`src/rtl/byte_striping_n_if.sv`:
```
`default_nettype none
// ============================================================================
// Module   : byte_striping_n_if
// Purpose  : Bus bundle for the N-lane byte striper. Carries the word-input
//            valid/ready/flush handshake and the parallel lane-group output
//            valid/ready handshake.
// Ports    : master - environment side (drives words, flush, group_ready)
//            slave  - striper side (drives ready_out and the lane group)
// Revision : 1.0 - initial release
// ============================================================================
interface byte_striping_n_if #(
  parameter int unsigned DATA_W    = 32,
  parameter int unsigned NUM_LANES = 4
);
  logic [DATA_W-1:0]           data_in;
  logic                        valid_in;
  logic                        ready_out;
  logic                        flush_in;
  logic [NUM_LANES*DATA_W-1:0] lanes_out;
  logic [NUM_LANES-1:0]        lane_valid;
  logic                        group_valid;
  logic                        group_ready;

  modport master (
    output data_in, valid_in, flush_in, group_ready,
    input  ready_out, lanes_out, lane_valid, group_valid
  );

  modport slave (
    input  data_in, valid_in, flush_in, group_ready,
    output ready_out, lanes_out, lane_valid, group_valid
  );
endinterface
`default_nettype wire

```
`src/rtl/byte_striping_n.sv`:
```
`default_nettype none
// ============================================================================
// Module   : byte_striping_n
// Purpose  : Distributes one DATA_W word per cycle round-robin over NUM_LANES
//            accumulator slots and hands each completed (or flushed partial)
//            group to a held valid/ready output stage. Unfilled lanes of a
//            flushed group carry PAD_WORD and are flagged in lane_valid.
// Ports    : clk         - single clock, all logic on posedge
//            reset       - synchronous active-high reset
//            bus         - word input handshake + lane group output handshake
//            lane_ptr    - next accumulator slot to fill
//            group_count - groups handed to the output, wraps mod 2^CNT_W
// Revision : 1.0 - initial release
// ============================================================================
module byte_striping_n #(
  parameter int unsigned       DATA_W    = 32,
  parameter int unsigned       NUM_LANES = 4,   // legal range 2..16
  parameter logic [DATA_W-1:0] PAD_WORD  = '0,
  parameter int unsigned       CNT_W     = 16
) (
  input  logic                         clk,
  input  logic                         reset,
  byte_striping_n_if.slave             bus,
  output logic [$clog2(NUM_LANES)-1:0] lane_ptr,
  output logic [CNT_W-1:0]             group_count
);

  localparam int unsigned PTR_W = $clog2(NUM_LANES);
  localparam logic [PTR_W-1:0] LAST_SLOT = PTR_W'(NUM_LANES - 1);

  // Accumulator and its per-slot filled flags
  logic [NUM_LANES-1:0][DATA_W-1:0] acc_q, acc_d, acc_cur;
  logic [NUM_LANES-1:0]             fill_q, fill_d, fill_cur;
  logic [PTR_W-1:0]                 ptr_q, ptr_d;
  // A completed group is waiting for the output stage to free up
  logic                             pending_q, pending_d;

  // Held output stage
  logic [NUM_LANES-1:0][DATA_W-1:0] lanes_q, lanes_d;
  logic [NUM_LANES-1:0]             lane_valid_q, lane_valid_d;
  logic                             group_valid_q, group_valid_d;
  logic [CNT_W-1:0]                 count_q, count_d;

  logic ready;
  logic accept;
  logic last_hit;
  logic flush_hit;
  logic complete;
  logic out_free;
  logic transfer;

  always_comb begin
    ready    = !reset && !pending_q;
    accept   = bus.valid_in && ready;

    // Accumulator view including a word accepted this cycle, so that a flush
    // in the same cycle closes the group with that word in it.
    acc_cur  = acc_q;
    fill_cur = fill_q;
    if (accept) begin
      acc_cur[ptr_q]  = bus.data_in;
      fill_cur[ptr_q] = 1'b1;
    end

    last_hit  = accept && (ptr_q == LAST_SLOT);
    // Flush is ignored while pending (ready is low, accumulator frozen) and
    // is a no-op on an empty accumulator.
    flush_hit = bus.flush_in && !pending_q && (|fill_cur);
    // last_hit and flush_hit together still describe a single group.
    complete  = last_hit || flush_hit;
    out_free  = !group_valid_q || bus.group_ready;
    transfer  = (complete || pending_q) && out_free;

    acc_d     = acc_cur;
    fill_d    = transfer ? '0 : fill_cur;
    pending_d = transfer ? 1'b0 : (pending_q || complete);

    ptr_d = ptr_q;
    if (transfer || last_hit) begin
      ptr_d = '0;
    end else if (accept) begin
      ptr_d = ptr_q + PTR_W'(1);
    end

    lanes_d       = lanes_q;
    lane_valid_d  = lane_valid_q;
    group_valid_d = group_valid_q;
    count_d       = count_q;
    if (transfer) begin
      for (int k = 0; k < NUM_LANES; k++) begin
        lanes_d[k] = fill_cur[k] ? acc_cur[k] : PAD_WORD;
      end
      lane_valid_d  = fill_cur;
      group_valid_d = 1'b1;
      count_d       = count_q + CNT_W'(1);
    end else if (group_valid_q && bus.group_ready) begin
      // Lane data is left as-is; only the qualifiers drop.
      lane_valid_d  = '0;
      group_valid_d = 1'b0;
    end
  end

  always_ff @(posedge clk) begin
    if (reset) begin
      acc_q         <= '0;
      fill_q        <= '0;
      ptr_q         <= '0;
      pending_q     <= 1'b0;
      lanes_q       <= '0;
      lane_valid_q  <= '0;
      group_valid_q <= 1'b0;
      count_q       <= '0;
    end else begin
      acc_q         <= acc_d;
      fill_q        <= fill_d;
      ptr_q         <= ptr_d;
      pending_q     <= pending_d;
      lanes_q       <= lanes_d;
      lane_valid_q  <= lane_valid_d;
      group_valid_q <= group_valid_d;
      count_q       <= count_d;
    end
  end

  assign bus.ready_out   = ready;
  assign bus.lanes_out   = lanes_q;
  assign bus.lane_valid  = lane_valid_q;
  assign bus.group_valid = group_valid_q;
  assign lane_ptr        = ptr_q;
  assign group_count     = count_q;

endmodule
`default_nettype wire

```
`src/flat_wrapper.sv`:
```
// flat-port wrapper written by rule: the top's interface ports become plain ports
module byte_striping_n_flat 
#(
  parameter int unsigned       DATA_W    = 32,
  parameter int unsigned       NUM_LANES = 4,                       
  parameter logic [DATA_W-1:0] PAD_WORD  = '0,
  parameter int unsigned       CNT_W     = 16
)
  (clk, reset, lane_ptr, group_count, bus_data_in, bus_valid_in, bus_flush_in, bus_group_ready, bus_ready_out, bus_lanes_out, bus_lane_valid, bus_group_valid);
  byte_striping_n_if #(.DATA_W(DATA_W), .NUM_LANES(NUM_LANES)) bus_i ();
  input  logic clk;
  input  logic reset;
  output logic [$clog2(NUM_LANES)-1:0] lane_ptr;
  output logic [CNT_W-1:0] group_count;
  input wire logic [$bits(bus_i.data_in)-1:0] bus_data_in;
  input wire logic [$bits(bus_i.valid_in)-1:0] bus_valid_in;
  input wire logic [$bits(bus_i.flush_in)-1:0] bus_flush_in;
  input wire logic [$bits(bus_i.group_ready)-1:0] bus_group_ready;
  output wire logic [$bits(bus_i.ready_out)-1:0] bus_ready_out;
  output wire logic [$bits(bus_i.lanes_out)-1:0] bus_lanes_out;
  output wire logic [$bits(bus_i.lane_valid)-1:0] bus_lane_valid;
  output wire logic [$bits(bus_i.group_valid)-1:0] bus_group_valid;
  assign bus_i.data_in = bus_data_in;
  assign bus_i.valid_in = bus_valid_in;
  assign bus_i.flush_in = bus_flush_in;
  assign bus_i.group_ready = bus_group_ready;
  assign bus_ready_out = bus_i.ready_out;
  assign bus_lanes_out = bus_i.lanes_out;
  assign bus_lane_valid = bus_i.lane_valid;
  assign bus_group_valid = bus_i.group_valid;
  byte_striping_n #(.DATA_W(DATA_W), .NUM_LANES(NUM_LANES), .PAD_WORD(PAD_WORD), .CNT_W(CNT_W)) u_core (.clk(clk), .reset(reset), .bus(bus_i), .lane_ptr(lane_ptr), .group_count(group_count));
endmodule
```
`config.mk`:
```
export PLATFORM = asap7
export DESIGN_NAME = byte_striping_n_flat
export DESIGN_NICKNAME = d
export VERILOG_FILES = /design/src/rtl/byte_striping_n_if.sv /design/src/rtl/byte_striping_n.sv /design/src/flat_wrapper.sv
export SDC_FILE = /design/constraint.sdc
export NUM_CORES = 1
export LEC_CHECK = 0
export ABC_AREA = 0
export BUFFER_PORTS_ARGS = -buffer_cell BUFx2_ASAP7_75t_R
export CORE_MARGIN = 1
export CORE_UTILIZATION = 46
export CORNER = WC
export CTS_BUF_LIST = BUFx16f_ASAP7_75t_R
export DETAILED_ROUTE_END_ITERATION = 8
export PLACE_DENSITY = 0.68
export SYNTH_ARGS = -nofsm -noshare
export SYNTH_HDL_FRONTEND = slang
export SYNTH_SLANG_ARGS = --single-unit
```
`constraint.sdc`:
```
# times in ps, capacitances in fF
create_clock -name clk -period 670 [get_ports clk]
set_clock_uncertainty 20 [all_clocks]
set_input_delay 33.5 -clock clk [delete_from_list [all_inputs] [get_ports clk]]
set_output_delay 33.5 -clock clk [all_outputs]
set_load 10 [all_outputs]
```
==> flow_summary_export.csv, run 1 <==
group,metric,value,unit
outcome,status,"finished clean",
drt,vias_per_cell,7.63,
drt,antenna_left,0,
sta,hold_violations,0,
clocking,path_clk_slew,24,ps
drt,wl_m4,358,um
sta,rsz0062_at_grt,"false",
sta,finalCritPeriodShare,84.5,%
grt,use_m3,18.1,%
sta,tightest_slew,281,ps
critical_path,critPathLaunchType,"flip-flop",
clocking,clk_path_buf_depth,3,
sta,setup_viol,0,
layout,diodes,0,
grt,grt_use_m2,22.1,%
drt,drt_iter0_drc,293,
critical_path,worst_setup_path_end_kind,"flip-flop",
yosys,synth_common_cells,"DFFHQNx1, INVx1, BUFx3",
placed_design,post-dp-hpwl,2.27,mm
clocking,cts_buffers,17,
floorplan,die-area,448,sq um
grt,gr-total-overflow,0,
yosys,yosysMostFrequentCell,"DFFHQNx1",
grt,top_usage_layer,"M2",
layout,nets,1242,
sta,slew_headroom,12.3,%
grt,grt_pass1_vias,9123,
placed_design,io_buffer_count,188,
drt,wl_m3,1.66,mm
critical_path,crit_family,"compound AO/OA/AOI/OAI gates",
layout,seqCellArea,82.8,sq um
yosys,syn_nets,1272,
layout,syn2layout_area_growth,2.35,%
placed_design,place_area,162,sq um
power_and_ir_drop,power.switching,0.191,mW
flow_run,maxCapViolCount,0,
critical_path,critical_path.max_fanout,21,
floorplan,ioPinCount,189,
clocking,cts_tree,"built",
floorplan,floorplan.initialDensity,46.8,%
yosys,syn_area_per_cell,0.137,sq um
critical_path,cp.buffers_inverters,2,
critical_path,critPathMaxStageDelay,104,ps
drt,drt_wl_total,3.53,mm
grt,grtUsageTotal,9.22,%
floorplan,core.rowCount,70,
sta,drv_slew,0,
grt,grt_pass1_wl,5.31,mm
yosys,synth_top_area_share,49.0,%
yosys,netlist-cell-type-count,27,
yosys,ys.flop_type,"DFFHQNx1",
drt,drc,0,
clocking,htreeDepth,1,
critical_path,crit_start,"u_core.lane_ptr[0]",
drt,wl_m2,1.41,mm
clocking,clk_latency,95,ps
worst_hold_path,hold_class,"in2reg",
yosys,synthTopCellsByArea,"DFFHQNx1, AO32x1, BUFx3",
power_and_ir_drop,pwr-share-clk,36.6,%
yosys,syn_area,169,sq um
sta,min_period,566,ps
critical_path,critPathSlowestCell,"DFFHQNx1",
power_and_ir_drop,p_seq_share,53.4,%
layout,fill_cells,1701,
yosys,yosysTopAreaCell,"DFFHQNx1",
layout,multi_input_area,52.9,sq um
layout,stdcell_count,1355,
sta,max_freq,1770,MHz
grt,grt_max_degree,155,
yosys,ys_warn_count,1,
power_and_ir_drop,internal_power,0.584,mW
power_and_ir_drop,leakagePower,2250,nW
drt,first_pass_iters,4,
critical_path,path_class,"reg2reg",
worst_hold_path,min_from,"bus_data_in[16]",
critical_path,path_cells,"INVx2 > AND3x1 > AO21x1 > OAI21x1 > AOI21x1 > BUFx3 > AO32x1",
clocking,cts_hold_buffers,62,
sta,whs,2.53,ps
yosys,ys_ff_latch,284,
yosys,synth_cells,1235,
clocking,post_cts_resized,0,
floorplan,core-area,361,sq um
clocking,clock_sinks,284,
placed_design,routabilityCongestion,0.548,
critical_path,r2r-start,"u_core.lane_ptr[0]",
floorplan,die_width,21.2,um
sta,setup_tns,0,ps
grt,grt_util_m4,2.94,%
drt,num_vias,10300,
power_and_ir_drop,p_comb_share,10.1,%
power_and_ir_drop,p_sw_share,24.6,%
yosys,ys_seq_area_share,49.0,%
power_and_ir_drop,ir_worst_vdd,1.53,mV
layout,fin_area,173,sq um
floorplan,die_h,21.2,um
critical_path,crit_required,719,ps
clocking,cts-root-buf,"BUFx16f",
power_and_ir_drop,power_density,4490,mW/mm^2
drt,wl_per_cell,2.61,um
critical_path,crit_arrival,615,ps
placed_design,placedCellCount,1264,
layout,drive_gt1_share,34.6,%
clocking,post-cts-setup-buffer-count,0,
yosys,synthArstFlopShare,0,%
state kept, by name, indices dropped and copies added (netlist names):
| name | flops |
|---|---|
| u_core.acc_q | 128 |
| u_core.pending_q | 1 |
| u_core.lane_ptr | 2 |
| u_core.bus.lane_valid | 4 |
| u_core.bus.group_valid | 1 |
| u_core.bus.lanes_out | 128 |
| u_core.group_count | 16 |
| u_core.fill_q | 4 |
worst reg2reg max path, stage by stage (launching register included):
cell      delay [ps]
DFFHQNx1         104
INVx2             32
AND3x1            41
AO21x1            56
OAI21x1           55
AOI21x1           88
BUFx3             80
AO32x1            62
per-layer routing:
layer,up-vias,part of all wire [%]
M1,3904,-
M2,5660,40
M3,652,47
M4,116,10
M5,0,2.9
M6,0,0
M7,-,0
final timing paths:
kind | depth (start not counted) | slack [ps] | end
hold reg to reg | 1 | 63 | u_core.acc_q[103]
setup / recovery | 7 | 104 | u_core.bus.lanes_out[47]
hold / removal | 4 | 3 | u_core.acc_q[112]
setup reg to reg | 7 | 104 | u_core.bus.lanes_out[47]
power by group through the flow:
stage	clock [mW]	sequential [mW]	combinational [mW]
2_1_floorplan	0	0.428	0.0702
3_3_place_gp	0	0.428	0.0724
3_5_place_dp	0	0.428	0.0728
4_1_cts	0.287	0.415	0.0783
5_1_grt	0.299	0.415	0.0819
6_report	0.285	0.415	0.0782
cells in the final DEF (no fill, tap or decap), types with 5 or more instances in the layout:
cell / count
BUFx3: 5
OR2x2: 6
BUFx2: 255
OA21x2: 8
AOI211x1: 33
INVx2: 6
NAND2x1: 103
OR3x1: 10
BUFx16f: 18
AO32x1: 128
AND3x1: 7
AOI21x1: 13
NOR2x1: 41
OAI21x1: 6
DFFHQNx1: 284
INVx1: 156
AND2x2: 5
OA211x2: 101
stage by stage:
stage                     power (mW)  util [%]  worst slack [ps]
final                          0.778      47.9               104
after global placement         0.500      44.9              99.5
after CTS                      0.781      47.9               109
after floorplan                0.498         -               132
after detailed placement       0.501      44.9              91.3
after global routing           0.796      47.9              81.6
layout make-up:
class                           count  area share, %
Clock buffer                       18           3.33
Clock inverter                     11          0.404
Inverter                          155           3.97
Multi-Input combinational cell    480           30.6
Sequential cell                   284           47.8
Tap cell                          140           2.36
Timing Repair Buffer              267           11.5
kinds of logic (layout without fill, tap and decap cells):
| logic type | after synthesis | count (layout) | synth area share [%] |
|---|---|---|---|
| buffers and inverters | 471 | 451 | 19.7 |
| AND/OR/NAND/NOR | 183 | 183 | 9.68 |
| flip-flops | 284 | 284 | 49.0 |
| XOR/XNOR | 3 | 3 | 0.284 |
| AO/OA/AOI/OAI | 294 | 294 | 21.3 |
Note: power is estimated with default switching activity, not from simulation.
==> run 2, diff against run 1 <==
PLACE_DENSITY = 0.7   (was 0.68)
clock period = 475 ps   (was 670 ps; I/O delays follow)
==> run 2 against run 1 <==
The flow now finishes with violations (max-slew violations); clock power grew 42%; core utilization increased by 2.0 points; routed wire length increased by 3.2%; global-route usage up 0.14 points; first-iteration DRC count up 8.5%; register-to-register slack got worse by 98 ps; critical endpoint is now u_core.bus.lanes_out[44].
==> flow_summary_export.csv, run 2 (synthesis results as in run 1) <==
group,metric,value,unit
layout,fill_cells,1694,
sta,drv_slew,56,
critical_path,r2r_setup_slack,6,ps
floorplan,core.rowCount,70,
sta,slew_headroom,-5.44,%
critical_path,path_class,"reg2reg",
power_and_ir_drop,power_density,6150,mW/mm^2
clocking,cts_buffers,17,
drt,vias_per_cell,7.47,
layout,final_cell_mix,"BUFx2, DFFHQNx1, INVx1, AO32x1, NAND2x1",
critical_path,worst_setup_path_end_kind,"flip-flop",
clocking,clk_path_buf_depth,3,
grt,grt_max_degree,137,
flow_run,maxCapViolCount,0,
drt,num_vias,10700,
sta,finalCritPeriodShare,98.7,%
critical_path,crit_required,524,ps
clocking,cts_tree,"built",
outcome,status,"finished with violations",
grt,gr-total-overflow,0,
drt,drt_wl_total,3.64,mm
power_and_ir_drop,internal_power,0.832,mW
outcome,failed_checks,"max-slew violations",
layout,final_core_util,49.9,%
power_and_ir_drop,power,1.11,mW
grt,grt_pass1_vias,9466,
power_and_ir_drop,pwr-share-clk,36.5,%
layout,drive_gt1_share,38.6,%
clocking,clock_sinks,284,
drt,wl_per_cell,2.56,um
sta,setup_viol,0,
sta,min_period,469,ps
floorplan,die_width,21.2,um
sta,hold_violations,0,
critical_path,crit_arrival,518,ps
grt,grtUsageTotal,9.36,%
floorplan,die-area,448,sq um
placed_design,placedCellCount,1291,
sta,max_freq,2130,MHz
power_and_ir_drop,p_comb_share,10.8,%
floorplan,ioPinCount,189,
power_and_ir_drop,ir_worst_vdd,2.31,mV
power_and_ir_drop,p_seq_share,52.7,%
floorplan,floorplan.initialDensity,46.8,%
layout,mostFrequentLayoutCell,"BUFx2",
clocking,clk_latency,97,ps
layout,stdcell_count,1426,
drt,drt_iter0_drc,318,
critical_path,critical_path.max_fanout,7,
worst_hold_path,hold_class,"in2reg",
placed_design,routabilityCongestion,0.543,
clocking,htreeDepth,1,
power_and_ir_drop,p_sw_share,24.8,%
placed_design,post-dp-hpwl,2.30,mm
floorplan,die_h,21.2,um
critical_path,ff2ff_path_depth,8,
placed_design,io_buffer_count,188,
sta,tightest_slew,337,ps
clocking,path_clk_slew,23,ps
layout,syn2layout_area_growth,6.59,%
worst_hold_path,hold_path_depth,3,
drt,antenna_left,0,
power_and_ir_drop,leakagePower,2420,nW
layout,diodes,0,
floorplan,core-area,361,sq um
critical_path,critPathLaunchType,"flip-flop",
layout,nets,1313,
clocking,cts-root-buf,"BUFx16f",
drt,drc,0,
grt,grt_pass1_wl,5.40,mm
power_and_ir_drop,power.switching,0.274,mW
drt,first_pass_iters,4,
-- run 2: changes by cell type in the layout (fill, tap and decap cells not counted), moves of 3 or more --
cell / delta
BUFx2: +49
BUFx6f: +8
BUFx4f: +5
BUFx3: +3
-- run 2: worst paths after layout --
path                                         from                       end
worst max-delay path             u_core.pending_q  u_core.bus.lanes_out[44]
worst min-delay path               bus_data_in[3]           u_core.acc_q[3]
worst max register to register   u_core.pending_q  u_core.bus.lanes_out[44]
worst min register to register  u_core.acc_q[109]         u_core.acc_q[109]
-- run 2: routing by layer --
metal	up-vias	GRT usage, %	routed length (um)
M7	-	0	0
M3	646	19.2	1770
M2	5849	21.8	1420
M5	0	1.79	90
M6	0	0	0
M4	110	2.71	361
M1	4046	-	-
-- run 2: repair_timing --
action                                  CTS  global route
gates resized for setup                   1            22
endpoints found under the hold margin   156             0
setup buffers                             0            12
gates cloned                              0             3
endpoints found under the setup margin    2            71
hold buffers                             91             0
pin swaps                                 0             1
-- run 2: cell type report --
cell class / count / area (sq um) / area share (%)
Sequential cell: 284 / 82.8 / 45.9
Tap cell: 140 / 4.08 / 2.26
Timing Repair Buffer: 338 / 26.7 / 14.8
Clock buffer: 18 / 5.77 / 3.20
Multi-Input combinational cell: 480 / 53.0 / 29.4
Clock inverter: 11 / 0.991 / 0.550
Inverter: 155 / 6.90 / 3.83
-- run 2: critical path, cell delays in order, from the launching register on --
cell	delay, ps
DFFHQNx1	80
INVx1	21
OR3x2	68
OR3x2	73
BUFx6f	40
AOI21x1	27
BUFx3	41
BUFx4f	34
AO32x1	36
-- run 2: power by group through the flow --
stage                     Combinational (mW)  Sequential [mW]  Clock, mW
after detailed placement               0.108            0.603          0
final                                  0.120            0.584      0.404
after global placement                 0.107            0.603          0
after global routing                   0.126            0.584      0.425
after floorplan                        0.102            0.603          0
after CTS                              0.119            0.584      0.409
-- run 2: metrics by stage --
stage | area, sq um | TNS, ps | hold slack [ps] | worst slack [ps]
floorplan | 171 | -1267 | 17.8 | -16.6
global placement | 165 | 0 | 62.4 | 5.16
detailed placement | 165 | -19.8 | 62.3 | -9.59
CTS | 178 | 0 | 0.0682 | 2.46
global route | 180 | -15.6 | 0.0528 | -3.64
finish | 180 | 0 | 3.45 | 6.41
